`src/rtl/chad_spi_boot.sv`:
```
// ============================================================================
//  Module      : chad_spi_boot
//  Description : Loads chad's code RAM from an external SPI flash after reset.
//                It issues one mode-0 READ (0x03) transaction, assembles
//                big-endian 16-bit words, writes them to the code RAM, then
//                releases the processor reset.
//  Revision    : 1.0 - initial release
// ============================================================================
`timescale 1ns/1ps
`default_nettype none

module chad_spi_boot #(
  parameter int          CODE_WORDS = 1024,
  parameter logic [23:0] FLASH_BASE = 24'h000000,
  parameter int          CLKDIV     = 2
) (
  input  logic        clk,
  input  logic        resetq,
  output logic        spi_cs_n,
  output logic        spi_sck,
  output logic        spi_mosi,
  input  logic        spi_miso,
  output logic [14:0] code_waddr,
  output logic [15:0] code_wdata,
  output logic        code_we,
  output logic        cpu_resetq,
  output logic        busy
);

  localparam int          DW        = (CLKDIV > 1) ? $clog2(CLKDIV) : 1;
  localparam logic [DW-1:0] DIV_LAST = DW'(CLKDIV - 1);
  localparam logic [14:0] LAST_WORD = 15'(CODE_WORDS - 1);
  localparam logic [31:0] HEADER    = {8'h03, FLASH_BASE};

  typedef enum logic [2:0] {
    S_IDLE     = 3'd0,
    S_SELECT   = 3'd1,
    S_CMD      = 3'd2,
    S_DATA     = 3'd3,
    S_DESELECT = 3'd4,
    S_DONE     = 3'd5
  } state_t;

  state_t        state_q, state_d;
  logic [DW-1:0] div_q, div_d;
  logic          sck_q, sck_d;
  logic          cs_n_q, cs_n_d;
  logic          mosi_q, mosi_d;
  logic [4:0]    cmd_cnt_q, cmd_cnt_d;
  logic [3:0]    bit_cnt_q, bit_cnt_d;
  logic [14:0]   word_cnt_q, word_cnt_d;
  logic [15:0]   shreg_q, shreg_d;
  logic          full_q, full_d;
  logic          load_done_q, load_done_d;
  logic          we_q, we_d;
  logic [14:0]   waddr_q, waddr_d;
  logic [15:0]   wdata_q, wdata_d;
  logic          cpu_q, cpu_d;
  logic          busy_q, busy_d;

  logic          tick;
  logic          is_last;
  logic          adv;

  assign tick    = (div_q == DIV_LAST);
  assign is_last = (word_cnt_q == LAST_WORD);

  assign spi_cs_n   = cs_n_q;
  assign spi_sck    = sck_q;
  assign spi_mosi   = mosi_q;
  assign code_we    = we_q;
  assign code_waddr = waddr_q;
  assign code_wdata = wdata_q;
  assign cpu_resetq = cpu_q;
  assign busy       = busy_q;

  // State and datapath registers; every output is taken straight from a flop.
  always_ff @(posedge clk or negedge resetq) begin
    if (!resetq) begin
      state_q     <= S_IDLE;
      div_q       <= '0;
      sck_q       <= 1'b0;
      cs_n_q      <= 1'b1;
      mosi_q      <= 1'b0;
      cmd_cnt_q   <= 5'd0;
      bit_cnt_q   <= 4'd0;
      word_cnt_q  <= 15'd0;
      shreg_q     <= 16'd0;
      full_q      <= 1'b0;
      load_done_q <= 1'b0;
      we_q        <= 1'b0;
      waddr_q     <= 15'd0;
      wdata_q     <= 16'd0;
      cpu_q       <= 1'b0;
      busy_q      <= 1'b1;
    end else begin
      state_q     <= state_d;
      div_q       <= div_d;
      sck_q       <= sck_d;
      cs_n_q      <= cs_n_d;
      mosi_q      <= mosi_d;
      cmd_cnt_q   <= cmd_cnt_d;
      bit_cnt_q   <= bit_cnt_d;
      word_cnt_q  <= word_cnt_d;
      shreg_q     <= shreg_d;
      full_q      <= full_d;
      load_done_q <= load_done_d;
      we_q        <= we_d;
      waddr_q     <= waddr_d;
      wdata_q     <= wdata_d;
      cpu_q       <= cpu_d;
      busy_q      <= busy_d;
    end
  end

  // Next-state logic: SCK phase generator, header shift-out, word assembly.
  always_comb begin
    state_d     = state_q;
    div_d       = div_q;
    sck_d       = sck_q;
    cs_n_d      = cs_n_q;
    mosi_d      = mosi_q;
    cmd_cnt_d   = cmd_cnt_q;
    bit_cnt_d   = bit_cnt_q;
    word_cnt_d  = word_cnt_q;
    shreg_d     = shreg_q;
    full_d      = full_q;
    load_done_d = load_done_q;
    we_d        = 1'b0;
    waddr_d     = waddr_q;
    wdata_d     = wdata_q;
    cpu_d       = cpu_q;
    busy_d      = busy_q;
    adv         = 1'b0;

    case (state_q)
      S_IDLE: begin
        state_d     = S_SELECT;
        cs_n_d      = 1'b0;
        mosi_d      = HEADER[31];
        div_d       = '0;
        sck_d       = 1'b0;
        cmd_cnt_d   = 5'd0;
        bit_cnt_d   = 4'd0;
        word_cnt_d  = 15'd0;
        full_d      = 1'b0;
        load_done_d = 1'b0;
      end

      // The SELECT cycle is also the first low cycle of header bit 31.
      S_SELECT: begin
        adv     = 1'b1;
        state_d = S_CMD;
      end

      S_CMD: begin
        adv = 1'b1;
        if (tick && sck_q) begin
          if (cmd_cnt_q == 5'd31) begin
            state_d = S_DATA;
            mosi_d  = 1'b0;
          end else begin
            cmd_cnt_d = cmd_cnt_q + 5'd1;
            mosi_d    = HEADER[5'd30 - cmd_cnt_q];
          end
        end
      end

      S_DATA: begin
        if (load_done_q) begin
          state_d = S_DESELECT;
          cs_n_d  = 1'b1;
        end else begin
          // After the final bit the clock parks low; no further edges.
          adv = !(full_q && is_last && !sck_q);
          if (tick && !sck_q) begin
            shreg_d   = {shreg_q[14:0], spi_miso};
            bit_cnt_d = bit_cnt_q + 4'd1;
            if (bit_cnt_q == 4'd15) begin
              full_d = 1'b1;
            end
          end
          // Intermediate words write immediately; the last waits for SCK low.
          if (full_q && (!is_last || !sck_q)) begin
            we_d    = 1'b1;
            waddr_d = word_cnt_q;
            wdata_d = shreg_q;
            full_d  = 1'b0;
            if (is_last) begin
              load_done_d = 1'b1;
            end else begin
              word_cnt_d = word_cnt_q + 15'd1;
            end
          end
        end
      end

      S_DESELECT: begin
        state_d = S_DONE;
        cpu_d   = 1'b1;
        busy_d  = 1'b0;
      end

      S_DONE: begin
        state_d = S_DONE;
      end

      default: begin
        state_d = S_IDLE;
      end
    endcase

    if (adv) begin
      if (tick) begin
        div_d = '0;
        sck_d = !sck_q;
      end else begin
        div_d = div_q + 1'b1;
      end
    end
  end

endmodule

`default_nettype wire

```
`config.mk`:
```
export PLATFORM = asap7
export DESIGN_NAME = chad_spi_boot
export DESIGN_NICKNAME = d
export VERILOG_FILES = /design/src/rtl/chad_spi_boot.sv
export SDC_FILE = /design/constraint.sdc
export NUM_CORES = 1
export LEC_CHECK = 0
export BUFFER_PORTS_ARGS = -buffer_cell BUFx2_ASAP7_75t_R
export CAP_MARGIN = 20
export CORE_MARGIN = 0.5
export CORE_UTILIZATION = 45
export CORNER = BC
export CTS_BUF_LIST = BUFx4_ASAP7_75t_R
export CTS_CLUSTER_SIZE = 14
export DETAILED_ROUTE_END_ITERATION = 10
export PLACE_DENSITY = 0.72
export SYNTH_ARGS = -nofsm -noshare
export SYNTH_HDL_FRONTEND = slang
export SYNTH_SLANG_ARGS = --single-unit
```
`constraint.sdc`:
```
# times in ps, capacitances in fF
create_clock -name clk -period 540 [get_ports clk]
set_input_delay 81 -clock clk [delete_from_list [all_inputs] [get_ports clk]]
set_output_delay 81 -clock clk [all_outputs]
set_load 1 [all_outputs]
```
# Word-level counts from Yosys, hierarchy flattened
# Memory sizes are Yosys's and may differ from the RTL's.
# Cells that the tools add are included.
[op_classes]
n_addsub = 5
n_mul = 0
n_div = 0
order_cmp = 1
n_eq_ne = 18
shift = 0
n_mux = 40
bitwise = 1
reduce_logical = 24
[ops]
columns = ["cell", "n"]
rows = [
  ["15-bit two-way mux", 3],
  ["15-bit case mux with 2 select lines", 1],
  ["1-bit two-way mux", 21],
  ["2-bit != test, second input constant", 8],
  ["15-bit by 1-bit adder with 15-bit output, second input constant", 1],
  ["15-bit by 10-bit == test with 1-bit output, second input constant", 1],
  ["3-bit case mux with 5 select lines", 1],
  ["3-bit AND reduction", 5],
  ["5-bit two-way mux", 2],
  ["1-bit case mux with 2 select lines", 5],
  ["5-bit case mux with 2 select lines", 1],
  ["3-bit two-way mux", 3],
  ["4-bit two-way mux", 2],
  ["4-bit case mux with 2 select lines", 1],
  ["4-bit AND reduction", 2],
  ["3-bit by 2-bit == test with 1-bit output, second input constant", 2],
  ["3-bit == test, second input constant", 2],
  ["5-bit by 6-bit < comparator with 1-bit output, second input constant", 1],
  ["3-bit != test, second input constant", 2],
  ["2-bit nonzero test", 3],
  ["5-bit by 1-bit adder with 5-bit output, second input constant", 1],
  ["5-bit == test, second input constant", 1],
  ["1-bit logical AND", 5],
  ["5-bit subtractor, first input constant", 1],
  ["10 further kinds", 14],
]
[word_totals]
regBits = 83
latch_bits = 0
ramBits = 0
romBits = 32
inputBits = 3
output_inout_bits = 37
elab_cells = 106
n_memories = 1
[memory_table]
columns = ["memory", "words", "width", "rd", "rd_clocked_by_memory_dff", "wr", "line_no", "text"]
rows = [
  ["(no name shown)", 32, 1, 1, 0, 0, "164", "mosi_d = HEADER[5'd30 - cmd_cnt_q];"],
]

# Logic depth before layout (Yosys ltp)
# Gate-level depths: netlist (run 1).
[depth]
word_depth = 7
depth_mapped = 9
depth_no_buf = 5

# Worst setup path before layout (run 1)
# Ideal clock, no wire load.
[synth_path]
path_type = "reg2reg"
start = "register word_cnt_q[5]"
end = "register waddr_q[10] (netlist: code_waddr[10])"
setup_time_ps = 14.7
arrival_ps = 215.9
required_ps = 525.3
path_slack_ps = 309.4
stages_incl_launch_ff = 8
path_buffers = 2
synth_period_minus_slack_ps = 230.6
path_cell_list = "DFFASRHQNx1 > OR5x1 > OR3x1 > BUFx3 > OA31x2 > NAND2x2 > BUFx6f > OA21x2"
[synth_between]
elab_chain_len = 5
[synth_lines]
columns = ["element", "line_no", "text"]
rows = [
  ["from (decl)", "51", "logic [14:0] word_cnt_q, word_cnt_d;"],
  ["from (signal assigned)", "104", "word_cnt_q <= word_cnt_d;"],
  ["15-bit by 10-bit == test with 1-bit output", "66", "assign is_last = (word_cnt_q == LAST_WORD);"],
  ["1-bit logical NOT", "184", "if (full_q && (!is_last || !sck_q)) begin"],
  ["1-bit logical OR", "184", ""],
  ["1-bit logical AND", "184", ""],
  ["3-bit AND reduction (no line)", "n/a", ""],
  ["to (signal assigned)", "109", "waddr_q <= waddr_d;"],
  ["to (decl)", "56", "logic [14:0] waddr_q, waddr_d;"],
]
# No other way between the ends.
# A chain may end at the register's enable or synchronous reset.

# Final worst setup path (run 1)
[layout_path]
start = "register word_cnt_q[0]"
end = "register waddr_q[4] (netlist: code_waddr[4])"
# Same word-level chain as after synthesis.

==> results.txt, run 1 <==
----------------------------------------------------
[Status]
  Status ... finished clean

[Timing]
  Final period demand of the worst path ... around 330 ps
  Final hold vios ... 0
  Share of the clock period used by the worst path ... 61.7%
  Worst-case headroom to the max-slew limit ... about 44%
  Setup TNS ... 0 ps
  Smallest setup slack after layout ... 207 ps
  Finish-stage setup viols ... 0
  Number of max-slew violations in the final report ... 0
  Worst clock skew ... ~3.1 ps
  Fmax ... about 3000 MHz
  Worst slew pin tran ... about 180 ps
  Unrepaired setup endpoints after global routing ... no

[Clock tree]
  Total number of H-tree levels ... 3
  Buffer levels on the longest clock path ... 2
  Clock buffer count from CTS ... 9
  Quantity of gates resized following cts ... 0
  # hold bufs at CTS ... 0
  Clock tree root buffer cell ... BUFx4
  CTS tree ... done
  Number of buffers inserted to repair setup after CTS ... 0
  Post-CTS clock slew at the launch and capture registers of the worst setup and hold paths ... between 15 and 20 ps
  Number of clock sinks ... between 80 and 90
  Latest clock arrival within the worst-skew pair ... 48 ps

[Pwr]
  Clk network pwr share ... 49.2%
  Switching component of the power ... 95.4 uW
  Combinational power share ... just under 4%
  Static Leak ... about 31 nW
  Switch share ... 35.4%
  Power Density ... 3890 nW/um2
  Max VDD drop ... about 1.4 mV
  Design internal power ... approximately 170 uW
  Part of the total power dissipated in sequential elements ... 46.9%
  Total power consumption of the routed design ... approximately 270 uW

[Synth]
  Cell count after synthesis ... 410
  Mean instance size in the synthesized netlist ... 0.149 um2
  Synth async-reset ratio ... 100%
  Unique cell type count in the Yosys netlist ... 30
  Main area contributors after synthesis ... DFFASRHQNx1 52%, AOI21x1 8.2%, AND3x1 4.7%, AO21x1 4.3%, INVx1 4.2%
  Top-count cell post-synth ... DFFASRHQNx1
  Synth top cells by count ... 83 x DFFASRHQNx1, 58 x INVx1, 43 x AOI21x1, 33 x AND3x1, 30 x AO21x1
  Post-synth top area cell ... DFFASRHQNx1
  Most instantiated flip-flop cell in the synthesis netlist ... DFFASRHQNx1
  Flip-flop and latch count after synthesis ... 83
  Sequential area share after synthesis ... between 50% and 60%
  Summed instance area of the synthesized netlist ... ~61 um2
  Area share of the largest cell type after synthesis ... around half
  Ys Warns ... 1

[Die]
  Die Ht ... 12.7 um
  Site row count ... 43
  Num ports ... 40
  Die area ... 160 um2
  Die X ... ~13 um
  Core Box Area ... 135 um2
  Starting utilization of the core area ... roughly 45%

[Drt]
  Length of routed wiring on M2 ... between 300 and 400 um
  Average routed wire per standard cell ... between 1.5 and 2 um
  Wire length reported by the detailed router ... approximately 1000 um
  First-pass iteration count of the detailed router ... 3
  Via-to-Cell Ratio ... 6.61
  Post-detailed-route count of antenna-violating nets ... 0
  M3 routed wirelength ... just over 500 um
  Drt drc ... 0
  WL M4 ... ~79 um
  Vias ... about 4000
  Count of routing violations after the opening detailed-route iteration ... 100

[Global routing]
  Remaining global-route overflow ... 0
  Largest net degree at the start of global routing ... between 40 and 50
  Number of global-route vias before repair ... between 3000 and 4000
  Overall track demand over capacity in global routing ... about 8%
  First-pass GRT wire length ... approximately 1700 um

[Worst setup path]
  Dominant cell type by count on the critical path ... OR3x1
  Kind of critical path ... reg2reg
  Delay of the slowest cell on the worst path ... roughly 71 ps
  Critical Path Stages ... 5
  CP required ... approximately 580 ps
  Sequence of cells on the critical path ... OR3x1, OR3x1, OA31x2, NAND2x2, OA21x2
  Category of cells accounting for the largest share of critical-path delay ... simple AND/OR/NAND/NOR gates
  Crit. End Element ... flop
  CP Buf/Inv Count ... 0
  CP arrival ... 368 ps
  Launching element type of the critical path ... flop
  Reg2reg setup slack ... about 210 ps
  R2r worst-path depth ... 5
  Slowest library cell on the worst path ... NAND2x2
  Largest fanout on the critical path ... 32

[Placed design]
  Gp weighted congestion ... approximately 0.52
  Pre-CTS setup slack ... about 210 ps
  Cell area after placement ... 67.8 um2
  Dpl hpwl ... 703 um
  Port buffer count ... 39

[Flow run]
  Max cap viols ... 0

[Layout]
  Design Area, Final ... between 60 and 70 um2
  Share of cells above drive strength 1 ... 20.9%
  # diodes ... 0
  Layout Utilization ... between 50 and 60%
  Growth of design area from synthesis to finish ... 13.4%
  Number of nets in the layout ... ~520

[Worst hold path]
  Type of the tightest min-delay check ... reg2reg
  Number of cells traversed by the worst hold path ... 1

----------------------------------------------------
[layout by cell type, fill, tap and decap left out, types with 2 or more instances in the layout]
master and count:
DFFASRHQNx1 83, TIEHIx1 83, INVx1 58, AOI21x1 43, BUFx2 39, AND3x1 33, AO21x1 30, AND2x2 23
OA21x2 20, OR3x1 18, OAI21x1 16, NOR2x1 9, BUFx4 9, AO22x1 8, NAND2x1 7, OR4x1 6
OR5x1 5, AND4x1 4, OR2x2 3, AOI22x1 3, OA31x2 2, XOR2x2 2, OA211x2 2, NOR3x1 2
AO32x1 2, INVx5 2, INVx3 2, INVx2 2
[stage by stage]
step | instances | hold slack (ps)
floorplan | 492 | 35.7
global placement | 591 | 37.3
detailed placement | 591 | 38.3
CTS | 607 | 38.5
global route | 607 | 39.9
finish | 607 | 38.2
[power by group through the flow]
stage               sequential (mW)  clock (mW)  combinational, mW
finish                        0.126       0.133             0.0105
global route                  0.126       0.141             0.0115
CTS                           0.126       0.134             0.0103
detailed placement            0.131           0             0.0103
global placement              0.131           0             0.0103
floorplan                     0.131           0            0.00529
[cell families (layout without fill, tap and decap cells)]
logic type	after synthesis	after routing	synth area share, %
buf+inv	85	114	7.90
simple gates	112	112	16.9
other cells	1	83	0.0716
xor+xnor	2	2	0.525
flops	83	83	51.5
compound gates	127	127	23.1
[state kept, by name, summed over array words and instances (netlist names)]
name,flops
bit_cnt_q,4
busy,1
cmd_cnt_q,5
code_waddr,15
code_wdata,16
code_we,1
cpu_resetq,1
div_q,1
full_q,1
load_done_q,1
shreg_q,16
spi_cs_n,1
spi_mosi,1
spi_sck,1
state_q,3
word_cnt_q,15
[per-layer routing]
| metal | track usage [%] | vias to the layer above | share of wire [%] |
|---|---|---|---|
| M7 | 0 | - | 0 |
| M6 | 0 | 0 | 0 |
| M5 | 2.82 | 0 | 2.6 |
| M4 | 2.05 | 36 | 7.9 |
| M3 | 15.8 | 207 | 50 |
| M2 | 19.4 | 2258 | 39 |
| M1 | - | 1514 | - |
[area by class of cell]
cell class,instances,area (um2)
well taps,86,2.51
tie cells,83,3.63
multi-input cells,241,24.8
inverters,58,2.54
repair buffers,40,2.93
flip-flops and latches,83,31.5
clock buffers,9,0.919
clock inverters,7,0.554
fillers,692,65.5
[final timing paths]
| kind | from | end |
|---|---|---|
| worst min-delay path | busy$_DFFE_PN1P_ | busy$_DFFE_PN1P_ |
| worst min register to register | busy$_DFFE_PN1P_ | busy$_DFFE_PN1P_ |
| worst max-delay path | word_cnt_q[0]$_DFFE_PN0P_ | code_waddr[4]$_DFFE_PN0P_ |
| max in group asynchronous | resetq | shreg_q[4]$_DFFE_PN0P_ |
| min in group asynchronous | resetq | code_waddr[13]$_DFFE_PN0P_ |
| worst max register to register | word_cnt_q[0]$_DFFE_PN0P_ | code_waddr[4]$_DFFE_PN0P_ |
[worst register-to-register path, stage delays in order (launching register included)]
cell	delay (ps)
DFFASRHQNx1	61
OR3x1	50
OR3x1	49
OA31x2	49
NAND2x2	77
OA21x2	34
Power figures use the tool's default switching activity.
==> inputs of run 2 (changes only) <==
- ABC_AREA: not set -> 1
- clock period: 540 -> 324 ps (I/O delays scaled with it)
==> results.txt, run 2 <==
----------------------------------------------------
[Status]
  Status ... finished clean

[Pwr]
  Power Density ... 5900 nW/um2 (+52%)
  Static Leak ... 35.7 nW (+14%)
  Max VDD drop ... 1.77 mV (+30%)

[Timing]
  Finish-stage setup viols ... 0 (unchanged)
  Worst-case headroom to the max-slew limit ... 42.2% (-1.7 points)
  Final hold vios ... 0 (unchanged)
  Share of the clock period used by the worst path ... 88.3% (+27 points)
  Number of max-slew violations in the final report ... 0 (unchanged)
  Worst slew pin tran ... 185 ps (+5.47 ps)
  Final period demand of the worst path ... 286 ps (-46.9 ps)
  Fmax ... 3490 MHz (+16%)
  Unrepaired setup endpoints after global routing ... no
  Worst clock skew ... 3.43 ps (+0.293 ps)
  Setup TNS ... 0 ps (unchanged)
  Minimum hold slack ... 17.4 ps (-20.8 ps)

[Clock tree]
  Latest clock arrival within the worst-skew pair ... 49 ps (about the same)
  Total number of H-tree levels ... 3 (unchanged)
  Number of buffers inserted to repair setup after CTS ... 0 (unchanged)
  # hold bufs at CTS ... 0 (unchanged)
  Number of clock sinks ... 83 (unchanged)
  Buffer levels on the longest clock path ... 2 (unchanged)
  Quantity of gates resized following cts ... 0 (unchanged)
  CTS tree ... done
  Clock tree root buffer cell ... BUFx4
  Clock buffer count from CTS ... 9 (unchanged)
  Post-CTS clock slew at the launch and capture registers of the worst setup and hold paths ... 18 ps (about the same)

[Layout]
  Layout Utilization ... 52.0% (+0.58 points)
  Commonest non-fill, non-tap cells in the layout ... 83 x DFFASRHQNx1, 83 x TIEHIx1, 81 x INVx1
  Count of filler cells inserted in the layout ... 749 (+8.2%)
  # diodes ... 0 (unchanged)
  Area taken by flip-flops and latches ... 31.5 um2 (unchanged)
  Growth of design area from synthesis to finish ... 13.6%
  Area taken by multi-input logic gates ... 28.1 um2 (+13%)
  Post-layout instance count excluding filler cells ... 660 (+8.7%)
  Share of cells above drive strength 1 ... 20.6% (-0.29 points)
  Number of nets in the layout ... 571 (+10%)

[Drt]
  Via-to-Cell Ratio ... 5.92 (-11%)
  Average routed wire per standard cell ... 1.43 um (-14%)
  M3 routed wirelength ... 484 um (-4.0%)
  Wire length reported by the detailed router ... 942 um (-6.2%)
  WL M4 ... 59 um (-25%)
  Post-detailed-route count of antenna-violating nets ... 0 (unchanged)
  Vias ... 3906 (-2.7%)
  Count of routing violations after the opening detailed-route iteration ... 68 (-32%)
  Length of routed wiring on M2 ... 370 um (-6.3%)
  Drt drc ... 0 (unchanged)
  First-pass iteration count of the detailed router ... 3 (unchanged)

[Synth]
  Most instantiated flip-flop cell in the synthesis netlist ... DFFASRHQNx1
  Top-count cell post-synth ... DFFASRHQNx1
  Area share of the largest cell type after synthesis ... 48.3% (-3.2 points)
  Ys Warns ... 1 (unchanged)
  Synth async-reset ratio ... 100% (unchanged)
  Unique cell type count in the Yosys netlist ... 28 (-6.7%)
  Sequential area share after synthesis ... 48.3% (-3.2 points)
  Flip-flop and latch count after synthesis ... 83 (unchanged)
  Summed instance area of the synthesized netlist ... 65.2 um2 (+6.7%)
  Mean instance size in the synthesized netlist ... 0.147 um2 (-1.7%)
  Synth top cells by count ... 83 x DFFASRHQNx1, 81 x INVx1, 55 x OAI21x1, 49 x NAND2x1, 36 x NOR2x1
  Cell count after synthesis ... 445 (+8.5%)
  Post-synth top area cell ... DFFASRHQNx1
  Main area contributors after synthesis ... DFFASRHQNx1 48%, OAI21x1 9.8%, NAND2x2 7.4%, NAND2x1 6.6%, INVx1 5.4%

[Placed design]
  Dpl hpwl ... 696 um (-1.0%)
  Gp weighted congestion ... 0.527 (+0.36%)
  Port buffer count ... 39 (unchanged)
  Cell count after placement ... 645 (+9.1%)

[Die]
  Die Ht ... 13.0 um (+3.1%)
  Core Box Area ... 142 um2 (+5.7%)
  Num ports ... 40 (unchanged)
  Die X ... 13.0 um (+3.1%)
  Die area ... 170 um2 (+6.2%)
  Site row count ... 44 (+2.3%)
  Starting utilization of the core area ... 45.8% (+0.46 points)

[Worst setup path]
  Largest fanout on the critical path ... 64 (+100%)
  CP required ... 364 ps (-211 ps)
  Launching element type of the critical path ... flop
  CP arrival ... 327 ps (-42 ps)
  Crit. End Element ... flop
  Kind of critical path ... reg2reg

[Flow run]
  Max cap viols ... 0 (unchanged)

[Global routing]
  Number of global-route vias before repair ... 3764 (+2.2%)
  Overall track demand over capacity in global routing ... 7.61% (-0.51 points)
  Remaining global-route overflow ... 0 (unchanged)
  Largest net degree at the start of global routing ... 65 (+44%)
  First-pass GRT wire length ... 1640 um (-3.8%)

[Worst hold path]
  Type of the tightest min-delay check ... in2async

----------------------------------------------------
## run 2: changes by cell type in the layout (fill, tap and decap cells not counted), sizes merged, moves of 4 or more
cell   change
OR3       -17
OAI21     +39
AND3      -21
INV       +24
AO22       -8
AND2      -16
NOR2      +32
NAND2     +74
AOI21     -31
OA21      -13
BUF        +4
OR5        -5
## run 2: cell type report
class	instances	area share, %
Clock buffer	10	1.38
Clock inverter	5	0.413
Inverter	84	5.08
Multi-Input combinational cell	264	37.9
Sequential cell	83	42.5
Tap cell	88	3.47
Tie cell	83	4.90
Timing Repair Buffer	43	4.39
## run 2: kinds of logic after synthesis
kind of cell,synth area share (%)
xor gates and xnor gates,0.738
and+or+nand+nor,24.2
AOI/OAI and AO/OA,18.0
buffers and inverters,8.65
DFF,48.3
other,0.0671
## run 2: power breakdown
group / leakage (nW) / switching (mW) / internal [mW] / total (mW)
Clock: 0.940 / 0.129 / 0.0792 / 0.208
Combinational: 26.5 / 0.0168 / 0.00111 / 0.0180
Sequential: 8.33 / 0 / 0.211 / 0.211
## run 2: worst paths after layout
check | from | to | slack (ps) | cells past startpoint
hold / removal | resetq | code_waddr[14]$_DFFE_PN0P_ | 17 | 1
hold reg to reg | shreg_q[8]$_DFFE_PN0P_ | code_wdata[8]$_DFFE_PN0P_ | 37 | 1
max in group asynchronous | resetq | shreg_q[2]$_DFFE_PN0P_ | 222 | 2
setup / recovery | word_cnt_q[0]$_DFFE_PN0P_ | code_wdata[0]$_DFFE_PN0P_ | 38 | 8
setup reg to reg | word_cnt_q[0]$_DFFE_PN0P_ | code_wdata[0]$_DFFE_PN0P_ | 38 | 8
min in group clk | spi_miso | shreg_q[0]$_DFFE_PN0P_ | 22 | 3
## run 2: worst max-delay path, stage by stage, from the launching register on
cell         delay (ps)
DFFASRHQNx1          60
NOR2x2               21
NAND2x2              22
NOR2x2               21
AOI21x1              20
OAI21x1              12
BUFx6f               31
NAND2x1              34
OAI21x1              12
## run 2: metal layers
layer / up-vias / share of wire [%] / global-route usage (%)
M1: 1540 / - / -
M4: 37 / 6.3 / 2.30
M6: 0 / 0 / 0
M7: - / 0 / 0
M5: 0 / 2.9 / 2.73
M2: 2207 / 39 / 17.1
M3: 122 / 51 / 15.2
## run 2: per-stage QoR
step,power [mW],setup slack [ps],cell area (um2)
final,0.437,37.8,74.1
after detailed placement,0.235,65.0,72.7
after CTS,0.440,61.5,74.1
after global routing,0.455,44.1,74.1
after floorplan,0.226,111,68.8
after global placement,0.235,72.2,72.7
==> inputs of run 3 (changes only) <==
--- a/config.mk
+++ b/config.mk
@@ -16,3 +16,3 @@
 export DETAILED_ROUTE_END_ITERATION = 10
-export PLACE_DENSITY = 0.72
+export PLACE_DENSITY = 0.74
 export SYNTH_ARGS = -nofsm -noshare
==> constraint.sdc (replaced) <==
# times in ps, capacitances in fF
create_clock -name clk -period 260 [get_ports clk]
set_input_delay 52 -clock clk [delete_from_list [all_inputs] [get_ports clk]]
set_output_delay 52 -clock clk [all_outputs]
set_load 1 [all_outputs]
==> results.txt, run 3 (synthesis gave the netlist of run 2 again) <==
----------------------------------------------------
[Timing]
  Share of the clock period used by the worst path ... 89.8% (+1.5 points)
  Final hold vios ... 0 (unchanged)
  Worst slew pin tran ... 87.6 ps (-97.4 ps)
  Fmax ... 4280 MHz (+23%)
  Final period demand of the worst path ... 234 ps (-52.7 ps)
  Finish-stage setup viols ... 0 (unchanged)
  Worst clock skew ... 3.96 ps (+0.537 ps)
  Smallest setup slack after layout ... 26.4 ps (-11.3 ps)
  Setup TNS ... 0 ps (unchanged)
  Number of max-slew violations in the final report ... 0 (unchanged)
  Unrepaired setup endpoints after global routing ... no
  Worst-case headroom to the max-slew limit ... 72.6% (+30 points)

[Pwr]
  Power Density ... 7660 nW/um2 (+30%)
  Part of the total power dissipated in sequential elements ... 44.6% (-3.7 points)
  Switching component of the power ... 218 uW (+50%)
  Clk network pwr share ... 51.4% (+3.8 points)
  Max VDD drop ... 2.43 mV (+37%)
  Combinational power share ... 4.0% (about the same)
  Design internal power ... 369 uW (+27%)
  Static Leak ... 39.0 nW (+9.1%)
  Switch share ... 37.1% (+3.8 points)

[Layout]
  Growth of design area from synthesis to finish ... 17.5%
  Commonest non-fill, non-tap cells in the layout ... 83 x DFFASRHQNx1, 83 x TIEHIx1, 81 x INVx1
  # diodes ... 0 (unchanged)
  Number of nets in the layout ... 587 (+2.8%)
  Layout Utilization ... 53.8% (+1.8 points)
  Count of filler cells inserted in the layout ... 731 (-2.4%)
  Share of cells above drive strength 1 ... 22.9% (+2.3 points)

[Clock tree]
  Quantity of gates resized following cts ... 0 (unchanged)
  Number of buffers inserted to repair setup after CTS ... 0 (unchanged)
  Buffer levels on the longest clock path ... 2 (unchanged)
  # hold bufs at CTS ... 0 (unchanged)
  Number of clock sinks ... 83 (unchanged)
  CTS tree ... done
  Total number of H-tree levels ... 3 (unchanged)
  Post-CTS clock slew at the launch and capture registers of the worst setup and hold paths ... 21 ps (+3 ps)
  Latest clock arrival within the worst-skew pair ... 50 ps (+2 ps)
  Clock tree root buffer cell ... BUFx4
  Clock buffer count from CTS ... 9 (unchanged)

[Placed design]
  Port buffer count ... 39 (unchanged)
  Dpl hpwl ... 771 um (+11%)
  Pre-CTS setup slack ... 31.4 ps (-33.6 ps)
  Gp weighted congestion ... 0.528 (+0.30%)

[Die]
  Die area ... 170 um2 (unchanged)
  Site row count ... 44 (unchanged)
  Core Box Area ... 142 um2 (unchanged)
  Starting utilization of the core area ... 45.8% (unchanged)
  Die X ... 13.0 um (unchanged)
  Die Ht ... 13.0 um (unchanged)
  Num ports ... 40 (unchanged)

[Drt]
  M3 routed wirelength ... 538 um (+11%)
  First-pass iteration count of the detailed router ... 3 (unchanged)
  Post-detailed-route count of antenna-violating nets ... 0 (unchanged)
  Via-to-Cell Ratio ... 6.01 (+1.6%)
  Count of routing violations after the opening detailed-route iteration ... 98 (+44%)
  Wire length reported by the detailed router ... 1010 um (+7.5%)
  Length of routed wiring on M2 ... 381 um (+3.0%)
  WL M4 ... 62 um (+5.1%)
  Average routed wire per standard cell ... 1.50 um (+4.8%)
  Vias ... 4071 (+4.2%)
  Drt drc ... 0 (unchanged)

[Worst setup path]
  CP required ... 295 ps (-69 ps)
  Start of the worst register-to-register path ... word_cnt_q[3]$_DFFE_PN0P_
  Reg-to-Reg End ... code_waddr[5]$_DFFE_PN0P_
  Reg2reg setup slack ... 26 ps (-11 ps)
  Launching element type of the critical path ... flop
  R2r worst-path depth ... 8 (unchanged)
  Crit. End Element ... flop
  Largest fanout on the critical path ... 11 (-83%)
  CP arrival ... 269 ps (-58 ps)
  Kind of critical path ... reg2reg

[Global routing]
  Remaining global-route overflow ... 0 (unchanged)
  Largest net degree at the start of global routing ... 43 (-34%)
  Number of global-route vias before repair ... 3905 (+3.7%)
  Overall track demand over capacity in global routing ... 8.11% (+0.50 points)
  First-pass GRT wire length ... 1740 um (+6.2%)

[Flow run]
  Max cap viols ... 0 (unchanged)

[Status]
  Status ... finished clean

[Worst hold path]
  Type of the tightest min-delay check ... in2async

----------------------------------------------------
## run 3: cell count changes in the layout (fill, tap and decap cells not counted)
cell          before  now
BUFx6f             1    5
INVx5              1    4
BUFx4             10    9
BUFx3              3   15
INVx3              1    0
CKINVDCx5p33       0    3
INVx2              6    3
## run 3: worst max-delay path by stage
stage / startpoint / endpoint / slack [ps] / cells past startpoint
floorplan: word_cnt_q[0]$_DFFE_PN0P_ / word_cnt_q[10]$_DFFE_PN0P_ / 47 / 7
global placement: word_cnt_q[3]$_DFFE_PN0P_ / code_waddr[3]$_DFFE_PN0P_ / 35 / 8
detailed placement: word_cnt_q[3]$_DFFE_PN0P_ / code_waddr[2]$_DFFE_PN0P_ / 31 / 8
CTS: word_cnt_q[3]$_DFFE_PN0P_ / code_waddr[5]$_DFFE_PN0P_ / 28 / 8
global route: word_cnt_q[3]$_DFFE_PN0P_ / code_waddr[3]$_DFFE_PN0P_ / 19 / 8
finish: word_cnt_q[3]$_DFFE_PN0P_ / code_waddr[5]$_DFFE_PN0P_ / 26 / 8
## run 3: per-layer routing
metal | track usage [%] | part of all wire, % | vias to the layer above
M1 | - | - | 1573
M2 | 17.7 | 38 | 2307
M3 | 16.9 | 53 | 151
M4 | 1.90 | 6.1 | 40
M5 | 3.20 | 3.0 | 0
M6 | 0 | 0 | 0
M7 | 0 | 0 | -
## run 3: critical path: stages, from the launching register on
cell and delay (ps):
DFFASRHQNx1 58, NOR2x2 16, NAND2x2 16, NOR2x2 18, AOI21x1 18, OAI21x1 39
BUFx3 34, NAND2x2 8, OAI21x1 6
## run 3: power by group through the flow
stage / Clock (mW) / Sequential, mW / Combinational [mW]
after floorplan: 0 / 0.271 / 0.0110
after global placement: 0 / 0.271 / 0.0229
after detailed placement: 0 / 0.271 / 0.0231
after CTS: 0.305 / 0.262 / 0.0231
after global routing: 0.322 / 0.262 / 0.0258
final: 0.302 / 0.262 / 0.0234
## run 3: layout make-up
type	instances	area [um2]	share of cell area, %
flip-flops and latches	83	31.5	41.1
well taps	88	2.57	3.35
repair buffers	59	4.88	6.38
tie cells	83	3.63	4.74
clock inverters	7	1.33	1.73
inverters	84	3.76	4.91
multi-input cells	264	28.1	36.6
clock buffers	9	0.919	1.20
## run 3: through the flow
stage / area [um2] / cells / power, mW / hold slack [ps]
after floorplan: 68.8 / 527 / 0.282 / 26.2
after global placement: 74.4 / 661 / 0.294 / 37.7
after detailed placement: 74.4 / 661 / 0.294 / 37.8
after CTS: 76.6 / 677 / 0.590 / 9.82
after global routing: 76.6 / 677 / 0.609 / 8.11
final: 76.6 / 677 / 0.587 / 9.47
